[src/rtl/gene_pkg.sv]
// rtl/gene_pkg.sv - shared 2-bit nucleotide codes, ASCII constants and mapping helpers
package gene_pkg;

    localparam logic [1:0] BASE_A = 2'b00;
    localparam logic [1:0] BASE_C = 2'b01;
    localparam logic [1:0] BASE_T = 2'b10;
    localparam logic [1:0] BASE_G = 2'b11;

    localparam logic [7:0] ASCII_A = 8'h41;
    localparam logic [7:0] ASCII_C = 8'h43;
    localparam logic [7:0] ASCII_G = 8'h47;
    localparam logic [7:0] ASCII_T = 8'h54;

    typedef struct packed {
        logic       is_base;
        logic [1:0] code;
    } base_dec_t;

    typedef enum logic {
        ST_FILL = 1'b0,
        ST_HOLD = 1'b1
    } pack_state_t;

    // Setting bit 5 folds upper case onto lower case for letters only.
    function automatic base_dec_t ascii_to_base(input logic [7:0] ch);
        base_dec_t  dec;
        logic [7:0] low;
        low = ch | 8'h20;
        dec = '{is_base: 1'b1, code: BASE_A};
        if (low == (ASCII_A | 8'h20))      dec.code = BASE_A;
        else if (low == (ASCII_C | 8'h20)) dec.code = BASE_C;
        else if (low == (ASCII_T | 8'h20)) dec.code = BASE_T;
        else if (low == (ASCII_G | 8'h20)) dec.code = BASE_G;
        else                               dec = '{is_base: 1'b0, code: 2'b00};
        return dec;
    endfunction

    function automatic logic [7:0] base_to_ascii(input logic [1:0] code);
        logic [7:0] ch;
        case (code)
            BASE_A:  ch = ASCII_A;
            BASE_C:  ch = ASCII_C;
            BASE_T:  ch = ASCII_T;
            default: ch = ASCII_G;
        endcase
        return ch;
    endfunction

endpackage

[src/rtl/ascii_base_encoder.sv]
// rtl/ascii_base_encoder.sv - combinational ASCII byte to 2-bit base code decoder
module ascii_base_encoder
    import gene_pkg::*;
(
    input  logic [7:0] in_data,
    output logic [1:0] code,
    output logic       is_base
);

    base_dec_t dec;

    always_comb begin
        dec     = ascii_to_base(in_data);
        code    = dec.code;
        is_base = dec.is_base;
    end

endmodule

[src/rtl/ascii_to_twobit_packer.sv]
// rtl/ascii_to_twobit_packer.sv - packs an ASCII nucleotide stream into words of 2-bit codes
module ascii_to_twobit_packer
    import gene_pkg::*;
#(
    parameter int BASES_PER_WORD = 4,
    parameter int ERR_CNT_W      = 16
) (
    input  logic                              clk,
    input  logic                              rst_n,
    input  logic [7:0]                        in_data,
    input  logic                              in_valid,
    input  logic                              in_last,
    output logic                              in_ready,
    output logic [2*BASES_PER_WORD-1:0]       out_data,
    output logic [$clog2(BASES_PER_WORD+1)-1:0] out_count,
    output logic                              out_last,
    output logic                              out_valid,
    input  logic                              out_ready,
    output logic                              err_pulse,
    output logic [ERR_CNT_W-1:0]              err_count
);

    localparam int DW = 2 * BASES_PER_WORD;
    localparam int CW = $clog2(BASES_PER_WORD + 1);
    localparam int FW = $clog2(BASES_PER_WORD);
    localparam logic [FW-1:0] LAST_SLOT = FW'(BASES_PER_WORD - 1);

    pack_state_t   state;
    logic [FW-1:0] fill_cnt;
    logic [DW-1:0] acc;
    logic [DW-1:0] acc_next;
    logic [CW-1:0] held_count;
    logic [1:0]    code;
    logic          is_base;
    logic          accept;
    logic          flush;

    ascii_base_encoder u_encoder (
        .in_data (in_data),
        .code    (code),
        .is_base (is_base)
    );

    always_comb begin
        in_ready   = rst_n && (!out_valid || out_ready);
        accept     = in_valid && in_ready;
        acc_next   = acc;
        if (is_base) acc_next = acc | (DW'(code) << {fill_cnt, 1'b0});
        held_count = CW'(fill_cnt) + CW'(is_base);
        flush      = accept && ((is_base && (fill_cnt == LAST_SLOT)) || in_last);
    end

    always_ff @(posedge clk or negedge rst_n) begin
        if (!rst_n) begin
            state     <= ST_FILL;
            fill_cnt  <= '0;
            acc       <= '0;
            out_data  <= '0;
            out_count <= '0;
            out_last  <= 1'b0;
            out_valid <= 1'b0;
            err_pulse <= 1'b0;
            err_count <= '0;
        end else begin
            err_pulse <= accept && !is_base;
            if (accept && !is_base && (err_count != '1)) err_count <= err_count + 1'b1;

            if (flush) begin
                acc      <= '0;
                fill_cnt <= '0;
            end else if (accept && is_base) begin
                acc      <= acc_next;
                fill_cnt <= fill_cnt + 1'b1;
            end

            // A flush in HOLD implies out_ready, so the held word is consumed as the new one loads.
            case (state)
                ST_FILL: begin
                    if (flush) begin
                        out_data  <= acc_next;
                        out_count <= held_count;
                        out_last  <= in_last;
                        out_valid <= 1'b1;
                        state     <= ST_HOLD;
                    end
                end
                ST_HOLD: begin
                    if (flush) begin
                        out_data  <= acc_next;
                        out_count <= held_count;
                        out_last  <= in_last;
                    end else if (out_ready) begin
                        out_valid <= 1'b0;
                        state     <= ST_FILL;
                    end
                end
                default: state <= ST_FILL;
            endcase
        end
    end

endmodule

[config.mk]
export PLATFORM = ihp-sg13g2
export DESIGN_NAME = ascii_to_twobit_packer
export DESIGN_NICKNAME = d
export VERILOG_FILES = /design/src/rtl/gene_pkg.sv /design/src/rtl/ascii_base_encoder.sv /design/src/rtl/ascii_to_twobit_packer.sv
export SDC_FILE = /design/constraint.sdc
export NUM_CORES = 1
export LEC_CHECK = 0
export BUFFER_PORTS_ARGS = -buffer_cell sg13g2_buf_1
export CORE_UTILIZATION = 54
export DETAILED_ROUTE_END_ITERATION = 8
export PLACE_DENSITY = 0.81
export SYNTH_ARGS = -nofsm -noshare
export SYNTH_HDL_FRONTEND = slang
export SYNTH_SLANG_ARGS = --single-unit
[constraint.sdc]
create_clock -name clk -period 1.8 [get_ports clk]
set_clock_uncertainty 0.15 [all_clocks]
set_input_delay 0.09 -clock clk [delete_from_list [all_inputs] [get_ports clk]]
set_output_delay 0.09 -clock clk [all_outputs]
set_load 0.01 [all_outputs]
After elaboration in Yosys (flattened, before gate mapping)
Index checks and enable logic that the tools add are counted.
- flip-flop bits (word level): 41
- input bits: 13
- output and inout port bits: 31
- word-level logic and storage cells: 61
- add/subtract/negate cells: 3
- equal/unequal tests: 9
- shift-type cells: 1
- mux-type cells: 24
- bitwise operators: 2
- reduce and logical (&&, ||, !) cells: 13
- operators with widths (cell ; count):
    $mux 8 ; 4
    $eq 7x6->1 const B ; 4
    $add 16x1->16 const B ; 1
    $ne 16x16->1 const B ; 1
    $mux 2 ; 6
    $mux 1 ; 11
    $or 8x8->8 ; 1
    $shl 2x3->8 ; 1
    $logic_and 1x1->1 ; 7
    $ne 2x2->1 const B ; 3
    $pmux 1 s2 ; 2
    $add 2x1->3 ; 1
    $mux 3 ; 1
    $reduce_and 3->1 ; 1
    $add 2x1->2 const B ; 1
    $eq 2x2->1 const B ; 1
    $logic_not 1->1 ; 2
    $logic_or 1x1->1 ; 2
    $reduce_bool 2->1 ; 1
    $not 1->1 ; 1

Depth between registers and ports, before layout
Gate-level depths: netlist of run 1.
- depth after elaboration: 10
- mapped depth: 7
- mapped depth without buffers: 5

By module
From an unflattened synthesis of run 1, not the netlist that was laid out.
- cell total of the unflattened synthesis: 198
- area, all modules: 3507.2 um^2
- modules (own cells, without submodules) (module ; instances ; cells each ; area an instance (um^2) ; seq. area each (um^2)):
    ascii_to_twobit_packer ; 1 ; 186 ; 3387.4 ; 2008.5
    ascii_base_encoder ; 1 ; 12 ; 119.8 ; 0.0

Worst setup path before layout of run 1
OpenSTA, ideal clock, no wires.
- path type: reg-to-reg
- from: register err_count[9]
- to: register err_count[2]
- library setup time: 0.127 ns
- data arrival time: 1.032 ns
- data required time: 1.523 ns
- setup slack: 0.491 ns
- stages on the path, launching flop included: 7
- buffers on the path: 1
- period minus slack after synthesis: 1.309 ns
- path through: dfrbpq_1 -> nand4_1 -> nor4_1 -> a221oi_1 -> buf_4 -> nand3_1 -> xnor2_1
- word-level cells in the longest chain between the ends: 2
- RTL lines (element ; line ; text):
    start: declaration ; ascii_to_twobit_packer.sv:20 ; output logic [ERR_CNT_W-1:0] err_count
    start signal: assignment ; ascii_to_twobit_packer.sv:66 ; if (accept && !is_base && (err_count != '1)) err_count <= err_count + 1'b1;
    $ne 16x16->1 ; ascii_to_twobit_packer.sv:66 ;
    $logic_and 1x1->1 ; ascii_to_twobit_packer.sv:66 ;
No other way between the ends.
A chain may end at the register's enable or synchronous reset.

Worst setup path in the final report of run 1
- from: input out_ready
- to: register out_data[4]
- word-level cells in the longest chain between the ends: 4
- RTL lines (element ; line ; text):
    start: declaration ; ascii_to_twobit_packer.sv:18 ; input logic out_ready,
    $logic_or 1x1->1 ; ascii_to_twobit_packer.sv:45 ; in_ready = rst_n && (!out_valid || out_ready);
    $logic_and 1x1->1 ; ascii_to_twobit_packer.sv:45 ;
    $logic_and 1x1->1 ; ascii_to_twobit_packer.sv:46 ; accept = in_valid && in_ready;
    $logic_and 1x1->1 ; ascii_to_twobit_packer.sv:50 ; flush = accept && ((is_base && (fill_cnt == LAST_SLOT)) || in_last);
    end signal: assignment ; ascii_to_twobit_packer.sv:80 ; out_data <= acc_next;
    end signal: assignment ; ascii_to_twobit_packer.sv:89 ; out_data <= acc_next;
    end: declaration ; ascii_to_twobit_packer.sv:14 ; output logic [2*BASES_PER_WORD-1:0] out_data,
No other way between the ends.

==> reports/results.txt, run 1 <==
Outcome -> finished clean
Most used cell along the critical path -> buf_2
Commonest cells in the synthesized netlist -> dfrbpq_1 (41), a21oi_1 (14), nor2_1 (13)
Residual DRC count -> 0
Synthesized area -> 0.00354 mm2
First-pass GRT wire length -> 9720 um
Total core area -> 0.00640 mm2
Top Usage Layer GRT -> Metal2
RSZ-0062 raised after global routing -> no
Final Cycle Share -> 85.3%
Post-Place Cells -> 240
Multi-input logic area -> 0.00142 mm2
VDD IR max -> 6.41 mV
RePlAce Congestion -> 0.540
Synth Instances -> 189
Final TNS setup -> 0 ps
Detailed Place HPWL -> 4720 um
I/O pin count -> 44
CP top delay family -> buffers and inverters
Number of global-route vias before repair -> 1,528
Layout area overhead -> 15.8%
Total track usage -> 6.50%
Initial antenna violation count -> 0
Pwr/cell area -> 486 mW/mm2
Ys flop type -> dfrbpq_1
Final setup viols -> 0
Post-synthesis sequential area ratio -> 56.7%
Fillers -> 316
Worst setup EP type -> register
Drt total wl -> 5930 um
Number of iterations in the first detailed-routing pass -> 4
Largest net degree at the start of global routing -> 9
Vias/cell -> 5.79
CP max FO -> 8
Syn Area/Cell -> 18.7 um2
Unique masters post-synth -> 27
Min Clock Period, post-route -> 1540 ps
CTS Sinks -> 41
Share of layout cells above drive strength 1 -> 5.04%
Critical path arrival -> 1490 ps
R2R depth -> 6
Initial core utilization -> 55.3%
Cts bufs inserted -> 9
Worst slew margin -> 88.2%
Layout Cells excl Fill -> 258
Die width -> 116 um
CTS Root Cell -> buf_4
Vias -> 1,495
Max Clk Rate -> 651 MHz
Max Transition Viols Final -> 0
Initial DRC Count -> 46
Lkg Pwr -> 166 nW
Worst-Margin Slew -> 295 ps
FF-to-FF setup slack -> 290 ps
FF+latch count, synth -> 41
Clock buffer depth -> 2
Tap cells -> 0
Buf/Inv on CP -> 4
Hold depth -> 3
Worst path depth -> 8
Row cnt -> 21
CP Class -> in -> reg
Height of the die -> 116 um
Grt Metal2 use -> 16.6%
Hold Crit Class -> in -> reg
Gr ovfl total -> 0
Clock transition at path regs -> 40 ps
Yosys Warn Count -> 1
Hold Fails Final Rpt -> 0
Post-route ant nets -> 0
Metal3 GRT Util -> 10.1%
CP required -> 1760 ps
Synth Net Count -> 202
Post-CTS setup buffers -> 0
Nets@finish -> 266
Port Buf Inserts -> 42
Yosys top cell by area -> dfrbpq_1
Most frequent cell after synthesis -> dfrbpq_1
Power Total -> 1.99 mW
Sequential cell area -> 0.00201 mm2
Cell breakdown of the critical path -> dlygate4sd3_1 > buf_1 > nand2b_1 > nand3_1 > buf_2 > nor2_2 > buf_2 > mux2_1
Max-cap violations -> 0
Worst stage delay on the critical path -> 340 ps
PostCTS Resize Cnt -> 0
Metal4 usage -> 0.176%
Ranking of synthesized cells by area -> dfrbpq_1 (57%), mux2_1 (5.1%), xnor2_1 (4.9%)
Crit-path slowest cell -> dlygate4sd3_1
Max-fanout violation count -> 0
Area share of the largest cell type after synthesis -> 56.7%
Wire per inst -> 23.0 um
Ant diodes -> 0
Die area -> 0.0135 mm2
H-Tree Level Count -> 3
Crit path launch type -> primary input
Clock Latency Late Sink -> 220 ps
TritonCTS clock tree -> done
layout make-up:
type	count	area share, %
Clock inverter	7	0.929
Inverter	10	1.33
Multi-Input combinational cell	132	34.6
Sequential cell	41	49.0
Clock buffer	9	3.19
Timing Repair Buffer	59	11.0
final timing paths:
kind,from,endpoint
max,out_ready,out_data[4]$_DFFE_PN0P_
min,in_last,out_last$_DFFE_PN0P_
max reg2reg,err_count[1]$_DFFE_PN0P_,err_count[10]$_DFFE_PN0P_
min reg2reg,acc[0]$_DFFE_PN0P_,acc[0]$_DFFE_PN0P_
max in group asynchronous,rst_n,out_count[1]$_DFFE_PN0P_
min in group asynchronous,rst_n,err_count[5]$_DFFE_PN0P_
stage by stage:
step | hold slack, ps | cell area [um2] | utilization, % | setup slack [ps]
2_1_floorplan | 20.9 | 3540 | - | 491
3_3_place_gp | 108 | 3900 | 60.9 | 330
4_1_cts | 26.2 | 4100 | 64.1 | 268
3_5_place_dp | 104 | 3900 | 60.9 | 289
5_1_grt | 50.2 | 4100 | 64.1 | 171
6_report | 37.6 | 4100 | 64.1 | 264
report_power, final:
| group | switching, mW | internal [mW] |
|---|---|---|
| clock | 0.200 | 0.195 |
| sequential | 0.0587 | 1.35 |
| combinational | 0.105 | 0.0875 |
| total | 0.363 | 1.63 |
cell families (layout without fill, tap and decap cells):
group | count (synthesis) | count (layout) | synth area share, %
AND/OR/NAND/NOR | 73 | 73 | 18.7
flip-flops | 41 | 41 | 56.7
AO/OA/AOI/OAI | 35 | 35 | 10.3
buffers and inverters | 16 | 85 | 3.23
XOR/XNOR | 13 | 13 | 5.33
multiplexers | 11 | 11 | 5.69
registers in the layout, summed over array words and instances (netlist names):
| name | count |
|---|---|
| err_count | 16 |
| state | 1 |
| out_valid | 1 |
| out_last | 1 |
| out_count | 3 |
| out_data | 8 |
| acc | 8 |
| err_pulse | 1 |
| fill_cnt | 2 |
worst reg2reg max path: cells and delay by family (launching register included):
kind / cells / stage delay, ps
flip-flops: 1 / 250
buffers and inverters: 1 / 180
AND/OR/NAND/NOR: 3 / 550
XOR/XNOR: 1 / 90
AO/OA/AOI/OAI: 1 / 160
placed cells by master (no fill, tap or decap), types with 2 or more instances in the layout:
master         instances
nand4_1                6
xnor2_1               12
buf_4                  9
and2_1                10
a21oi_1               14
nand3b_1               2
dlygate4sd3_1          2
nor2b_1                5
inv_1                 17
nor4_1                 3
dfrbpq_1              41
nor2_1                13
a21o_1                11
a22oi_1                2
nand2b_1               5
nand2_1               10
nor3_1                 2
mux2_1                10
buf_1                 55
and3_1                 3
o21ai_1                7
buf_2                  2
nand3_1               12
timing repair:
action / in CTS / in global routing
setup endpoints to repair: 0 / 0
hold buffers: 2 / 0
hold endpoints to repair: 3 / 0
metal layers:
metal   wire length, um  vias to the layer above
Metal5                0                        -
Metal4              174                        0
Metal3             2640                       27
Metal2             3110                      648
Metal1                -                      820
Note: power is estimated with default switching activity, not from simulation.
==> run 2: changes to the inputs <==
--- a/config.mk
+++ b/config.mk
@@ -6,6 +6,7 @@
 export NUM_CORES = 1
 export LEC_CHECK = 0
 export BUFFER_PORTS_ARGS = -buffer_cell sg13g2_buf_1
+export CORE_MARGIN = 24
 export CORE_UTILIZATION = 54
 export DETAILED_ROUTE_END_ITERATION = 8
 export PLACE_DENSITY = 0.81
==> run 2 against run 1 <==
Against the previous run: count of clock-buffer cells in the layout unchanged; global-route usage down 0.97 points; core utilization up 3.3 points; non-clock buffer count up 1; routed wire length up 5.8%; power up 0.39%; first-iteration DRC count up 140%; worst setup slack worse by 70 ps; critical path type is now reg -> reg; die area up 24%; cell count up 0.39%; largest cell class unchanged; clock power about the same; via count down 0.54%.
==> reports/results.txt, run 2 (synthesis results as in run 1) <==
Port Buf Inserts -> 42 (unchanged)
Critical path arrival -> 1550 ps (was 1490 ps)
Fillers -> 317 (was 316)
Nets@finish -> 267 (was 266)
Height of the die -> 129 um (was 116 um)
Pre-CTS setup slack -> 142 ps (was 289 ps)
Clock buffer depth -> 2 (unchanged)
Detailed Place HPWL -> 5010 um (was 4720 um)
Power Total -> 2.00 mW (was 1.99 mW)
Drt total wl -> 6270 um (was 5930 um)
H-Tree Level Count -> 3 (unchanged)
Max-cap violations -> 0 (unchanged)
Lkg Pwr -> 141 nW (was 166 nW)
Worst stage delay on the critical path -> 310 ps (was 340 ps)
VDD IR max -> 2.26 mV (was 6.41 mV)
Initial DRC Count -> 109 (was 46)
Clock Latency Late Sink -> 220 ps (about the same)
Wire per inst -> 24.2 um (was 23.0 um)
Crit path from -> err_count[1]$_DFFE_PN0P_ (was out_ready)
TritonCTS clock tree -> done (unchanged)
Largest regs -> err_count: 16 flops, acc: 8 flops, out_data: 8 flops (unchanged)
Number of iterations in the first detailed-routing pass -> 4 (unchanged)
Sequential cell area -> 0.00201 mm2 (unchanged)
Hold WS -> 17.3 ps (was 37.6 ps)
Clock transition at path regs -> 40 ps (about the same)
Metal4 usage -> 0% (was 0.176%)
RePlAce Congestion -> 0.536 (was 0.540)
Final setup viols -> 0 (unchanged)
CP max FO -> 8 (unchanged)
Pwr/cell area -> 487 mW/mm2 (was 486 mW/mm2)
RSZ-0062 raised after global routing -> no (unchanged)
Tap cells -> 0 (unchanged)
Total track usage -> 5.53% (was 6.50%)
First-pass GRT wire length -> 9890 um (was 9720 um)
Multi-input logic area -> 0.00142 mm2 (unchanged)
Final Cycle Share -> 89.2% (was 85.3%)
Top reg by flops -> err_count (unchanged)
Cts bufs inserted -> 9 (unchanged)
Initial core utilization -> 58.1% (was 55.3%)
I/O pin count -> 44 (unchanged)
Worst slew margin -> 80.1% (was 88.2%)
Worst-Margin Slew -> 500 ps (was 295 ps)
Metal3 GRT Util -> 8.56% (was 10.1%)
Most frequent cells in the layout -> buf_1 (57), dfrbpq_1 (41), inv_1 (17), a21oi_1 (14), nor2_1 (13) (was buf_1 (55), dfrbpq_1 (41), inv_1 (17), a21oi_1 (14), nor2_1 (13))
Outcome -> finished clean (unchanged)
Crit-path slowest cell -> a221oi_1 (was dlygate4sd3_1)
Slack of the critical path -> 194 ps (was 264 ps)
Max Transition Viols Final -> 0 (unchanged)
Residual DRC count -> 0 (unchanged)
Row cnt -> 20 (was 21)
Vias -> 1,487 (was 1,495)
Reg-to-Reg Start -> err_count[1]$_DFFE_PN0P_ (unchanged)
Die width -> 129 um (was 116 um)
Min Clock Period, post-route -> 1610 ps (was 1540 ps)
Max-fanout violation count -> 0 (unchanged)
Top Usage Layer GRT -> Metal2 (unchanged)
CP Class -> reg -> reg (was in -> reg)
Crit path launch type -> register (was primary input)
Commonest non-fill, non-tap cell in the layout -> buf_1 (unchanged)
Vias/cell -> 5.74 (was 5.79)
CP top delay family -> simple AND/OR/NAND/NOR gates (was buffers and inverters)
Buf/Inv on CP -> 1 (was 4)
Worst setup EP type -> register (unchanged)
Die area -> 0.0166 mm2 (was 0.0135 mm2)
Hold Fails Final Rpt -> 0 (unchanged)
Gr ovfl total -> 0 (unchanged)
Layout area overhead -> 15.9% (was 15.8%)
Grt Metal2 use -> 14.2% (was 16.6%)
CTS Root Cell -> buf_4 (unchanged)
Final TNS setup -> 0 ps (unchanged)
Max Clk Rate -> 623 MHz (was 651 MHz)
CTS Sinks -> 41 (unchanged)
Share of layout cells above drive strength 1 -> 4.63% (was 5.04%)
Initial antenna violation count -> 0 (unchanged)
Final Util -> 67.4% (was 64.1%)
Ant diodes -> 0 (unchanged)
PostCTS Resize Cnt -> 0 (unchanged)
CP required -> 1750 ps (was 1760 ps)
Hold Crit Class -> in -> async (was in -> reg)
Largest register FFs -> 16 (unchanged)
Number of global-route vias before repair -> 1,564 (was 1,528)
Total core area -> 0.00610 mm2 (was 0.00640 mm2)
Post-route ant nets -> 0 (unchanged)
Cell breakdown of the critical path -> nand4_1 > nor4_1 > a221oi_1 > buf_1 > nand3_1 > xnor2_1 (was dlygate4sd3_1 > buf_1 > nand2b_1 > nand3_1 > buf_2 > nor2_2 > buf_2 > mux2_1)
Largest net degree at the start of global routing -> 9 (unchanged)
## run 2: final timing paths
kind | end | depth (start not counted) | slack, ps
max | err_count[2]$_DFFE_PN0P_ | 6 | 190
min | out_data[7]$_DFFE_PN0P_ | 1 | 20
max reg2reg | err_count[2]$_DFFE_PN0P_ | 6 | 190
min reg2reg | acc[7]$_DFFE_PN0P_ | 2 | 130
max in group asynchronous | out_data[2]$_DFFE_PN0P_ | 3 | 990
min in group clk | out_valid$_DFFE_PN0P_ | 4 | 60
## run 2: per-stage QoR
step	std cells	area, um2
finish	259	4110
global route	259	4110
CTS	259	4110
detailed placement	241	3900
global placement	241	3900
floorplan	189	3540
## run 2: timing repair
item / CTS / global route
hold buffers: 2 / 0
endpoints found under the hold margin: 3 / 0
setup buffers: 0 / 0
## run 2: power breakdown
part           switching [mW]  total (mW)  internal, mW
clock network           0.203       0.398         0.195
logic                   0.117       0.207        0.0908
registers              0.0487        1.40          1.35
## run 2: metal layers
layer / vias to the layer above / wire (um)
Metal2: 637 / 3250
Metal4: 0 / 147
Metal3: 29 / 2870
Metal1: 821 / -
Metal5: - / 0
## run 2: cell type report
type                       count  area share [%]
sequential                    41            48.9
multi-input combinational    132            34.6
timing repair buffer          60            11.1
clock buffer                   9            3.18
inverter                      10            1.33
clock inverter                 7           0.928
==> run 3: changes to the inputs <==
--- a/config.mk
+++ b/config.mk
@@ -10,6 +10,7 @@
 export CORE_UTILIZATION = 54
 export DETAILED_ROUTE_END_ITERATION = 8
 export PLACE_DENSITY = 0.81
+export SETUP_SLACK_MARGIN = 0.2
 export SYNTH_ARGS = -nofsm -noshare
 export SYNTH_HDL_FRONTEND = slang
 export SYNTH_SLANG_ARGS = --single-unit
==> run 3 against run 2 <==
Against the previous run: largest power group unchanged; die area unchanged; sequential share of layout area decreased by 0.30 points; global-route usage hardly changed; largest cell class unchanged.
==> reports/results.txt, run 3 (synthesis results as in run 1) <==
Outcome -> finished clean (unchanged)
VDD IR max -> 2.26 mV (about the same)
Power Total -> 2.00 mW (about the same)
FF-to-FF setup slack -> 350 ps (was 190 ps)
Initial antenna violation count -> 0 (unchanged)
Final setup viols -> 0 (unchanged)
Final Util -> 67.8% (was 67.4%)
Final TNS setup -> 0 ps (unchanged)
Post-route ant nets -> 0 (unchanged)
Vias -> 1,510 (was 1,487)
CTS Sinks -> 41 (unchanged)
Layout area overhead -> 16.6% (was 15.9%)
Largest regs -> err_count: 16 flops, acc: 8 flops, out_data: 8 flops (unchanged)
Largest register FFs -> 16 (unchanged)
Combinational share of power -> 10.5% (was 10.4%)
Pwr/cell area -> 485 mW/mm2 (was 487 mW/mm2)
Critical path arrival -> 1430 ps (was 1550 ps)
Total track usage -> 5.56% (was 5.53%)
Top reg by flops -> err_count (unchanged)
Max Clk Rate -> 678 MHz (was 623 MHz)
TritonCTS clock tree -> done (unchanged)
Die width -> 129 um (unchanged)
Detailed Place HPWL -> 5010 um (unchanged)
CTS Root Cell -> buf_4 (unchanged)
Tap cells -> 0 (unchanged)
CP max FO -> 8 (unchanged)
Row cnt -> 20 (unchanged)
Switching share of power -> 18.4% (about the same)
Wire per inst -> 24.3 um (was 24.2 um)
Cell breakdown of the critical path -> dlygate4sd3_1 > buf_1 > nand2b_1 > nand3_1 > buf_1 > nor2_2 > buf_2 > mux2_1 (was nand4_1 > nor4_1 > a221oi_1 > buf_1 > nand3_1 > xnor2_1)
Reg power frac -> 69.7% (about the same)
I/O pin count -> 44 (unchanged)
Clock buffer depth -> 2 (unchanged)
Port Buf Inserts -> 42 (unchanged)
Worst setup EP type -> register (unchanged)
Clock transition at path regs -> 40 ps (about the same)
Max-fanout violation count -> 0 (unchanged)
Die area -> 0.0166 mm2 (unchanged)
Worst slew margin -> 86.5% (was 80.1%)
Number of iterations in the first detailed-routing pass -> 4 (unchanged)
Nets@finish -> 268 (was 267)
H-Tree Level Count -> 3 (unchanged)
Psw -> 0.368 mW (about the same)
Hold Crit Class -> in -> async (unchanged)
Gr ovfl total -> 0 (unchanged)
Crit-path slowest cell -> dlygate4sd3_1 (was a221oi_1)
Height of the die -> 129 um (unchanged)
Vias/cell -> 5.81 (was 5.74)
Int Pwr -> 1.63 mW (about the same)
Total core area -> 0.00610 mm2 (unchanged)
CP Class -> in -> reg (was reg -> reg)
Drt total wl -> 6310 um (was 6270 um)
Hold Fails Final Rpt -> 0 (unchanged)
Clock Latency Late Sink -> 220 ps (about the same)
Residual DRC count -> 0 (unchanged)
Ant diodes -> 0 (unchanged)
Min Clock Period, post-route -> 1480 ps (was 1610 ps)
Final Cycle Share -> 82.0% (was 89.2%)
Lkg Pwr -> 141 nW (about the same)
Clock share of power -> 19.8% (was 19.9%)
RSZ-0062 raised after global routing -> no (unchanged)
Number of global-route vias before repair -> 1,570 (was 1,564)
Commonest non-fill, non-tap cell in the layout -> buf_1 (unchanged)
Crit path launch type -> primary input (was register)
Worst stage delay on the critical path -> 340 ps (was 310 ps)
Most frequent cells in the layout -> buf_1 (57), dfrbpq_1 (41), inv_1 (17), a21oi_1 (14), nor2_1 (13) (unchanged)
Max-cap violations -> 0 (unchanged)
Max Transition Viols Final -> 0 (unchanged)
CP required -> 1750 ps (about the same)
Largest net degree at the start of global routing -> 9 (unchanged)
First-pass GRT wire length -> 9940 um (was 9890 um)
Initial DRC Count -> 103 (was 109)
Worst-Margin Slew -> 338 ps (was 500 ps)
RePlAce Congestion -> 0.536 (unchanged)
Share of layout cells above drive strength 1 -> 5.38% (was 4.63%)
Initial core utilization -> 58.1% (unchanged)
Most used cell along the critical path -> buf_1
Cts bufs inserted -> 9 (unchanged)
run 3: timing repair:
action                                  CTS  global route
pin swaps                                 1             0
endpoints found under the setup margin    5             5
hold buffers                              2             0
setup buffers                             1             0
endpoints found under the hold margin     3             0
gates resized for setup                   0             1
run 3: metal layers:
metal / GRT usage, % / wire length [um] / part of all wire (%)
Metal4: 0 / 210 / 3.3
Metal2: 14.3 / 3200 / 51
Metal5: 0 / 0 / 0
Metal3: 8.61 / 2900 / 46
run 3: area by class of cell:
cell class,count,area (um2)
flip-flops and latches,41,2010
multi-input cells,132,1430
repair buffers,61,470
clock buffers,9,131
clock inverters,7,38.1
inverters,10,54.4
fillers,313,1970
run 3: power by group through the flow:
stage	logic, mW	registers (mW)	clock network (mW)
after detailed placement	0.210	1.41	0
after global placement	0.205	1.41	0
after floorplan	0.0892	1.43	0
final	0.210	1.40	0.397
after CTS	0.215	1.40	0.412
after global routing	0.237	1.40	0.442
run 3: path summary, 6_finish.rpt:
kind | startpoint | endpoint | cells after the start
min in group clk | in_valid | state$_DFF_PN0_ | 4
hold / removal | rst_n | out_data[7]$_DFFE_PN0P_ | 1
setup / recovery | out_ready | out_data[1]$_DFFE_PN0P_ | 8
hold reg to reg | acc[7]$_DFFE_PN0P_ | acc[7]$_DFFE_PN0P_ | 2
setup reg to reg | err_count[1]$_DFFE_PN0P_ | err_count[2]$_DFFE_PN0P_ | 7
max in group asynchronous | rst_n | out_data[2]$_DFFE_PN0P_ | 3
run 3: through the flow:
step                      hold WS [ps]  setup WS (ps)  std cells  cell area (um2)
after floorplan                   20.9            491        189             3540
after global placement             121            216        241             3900
after detailed placement           123            142        241             3900
after CTS                         12.1            290        260             4120
after global routing              15.7            231        260             4130
final                             18.2            325        260             4130
run 3: critical path, delay by kind of cell:
| kind | cells | cell delay [ps] |
|---|---|---|
| buffers and inverters | 4 | 780 |
| AND/OR/NAND/NOR | 3 | 370 |
| multiplexers | 1 | 180 |
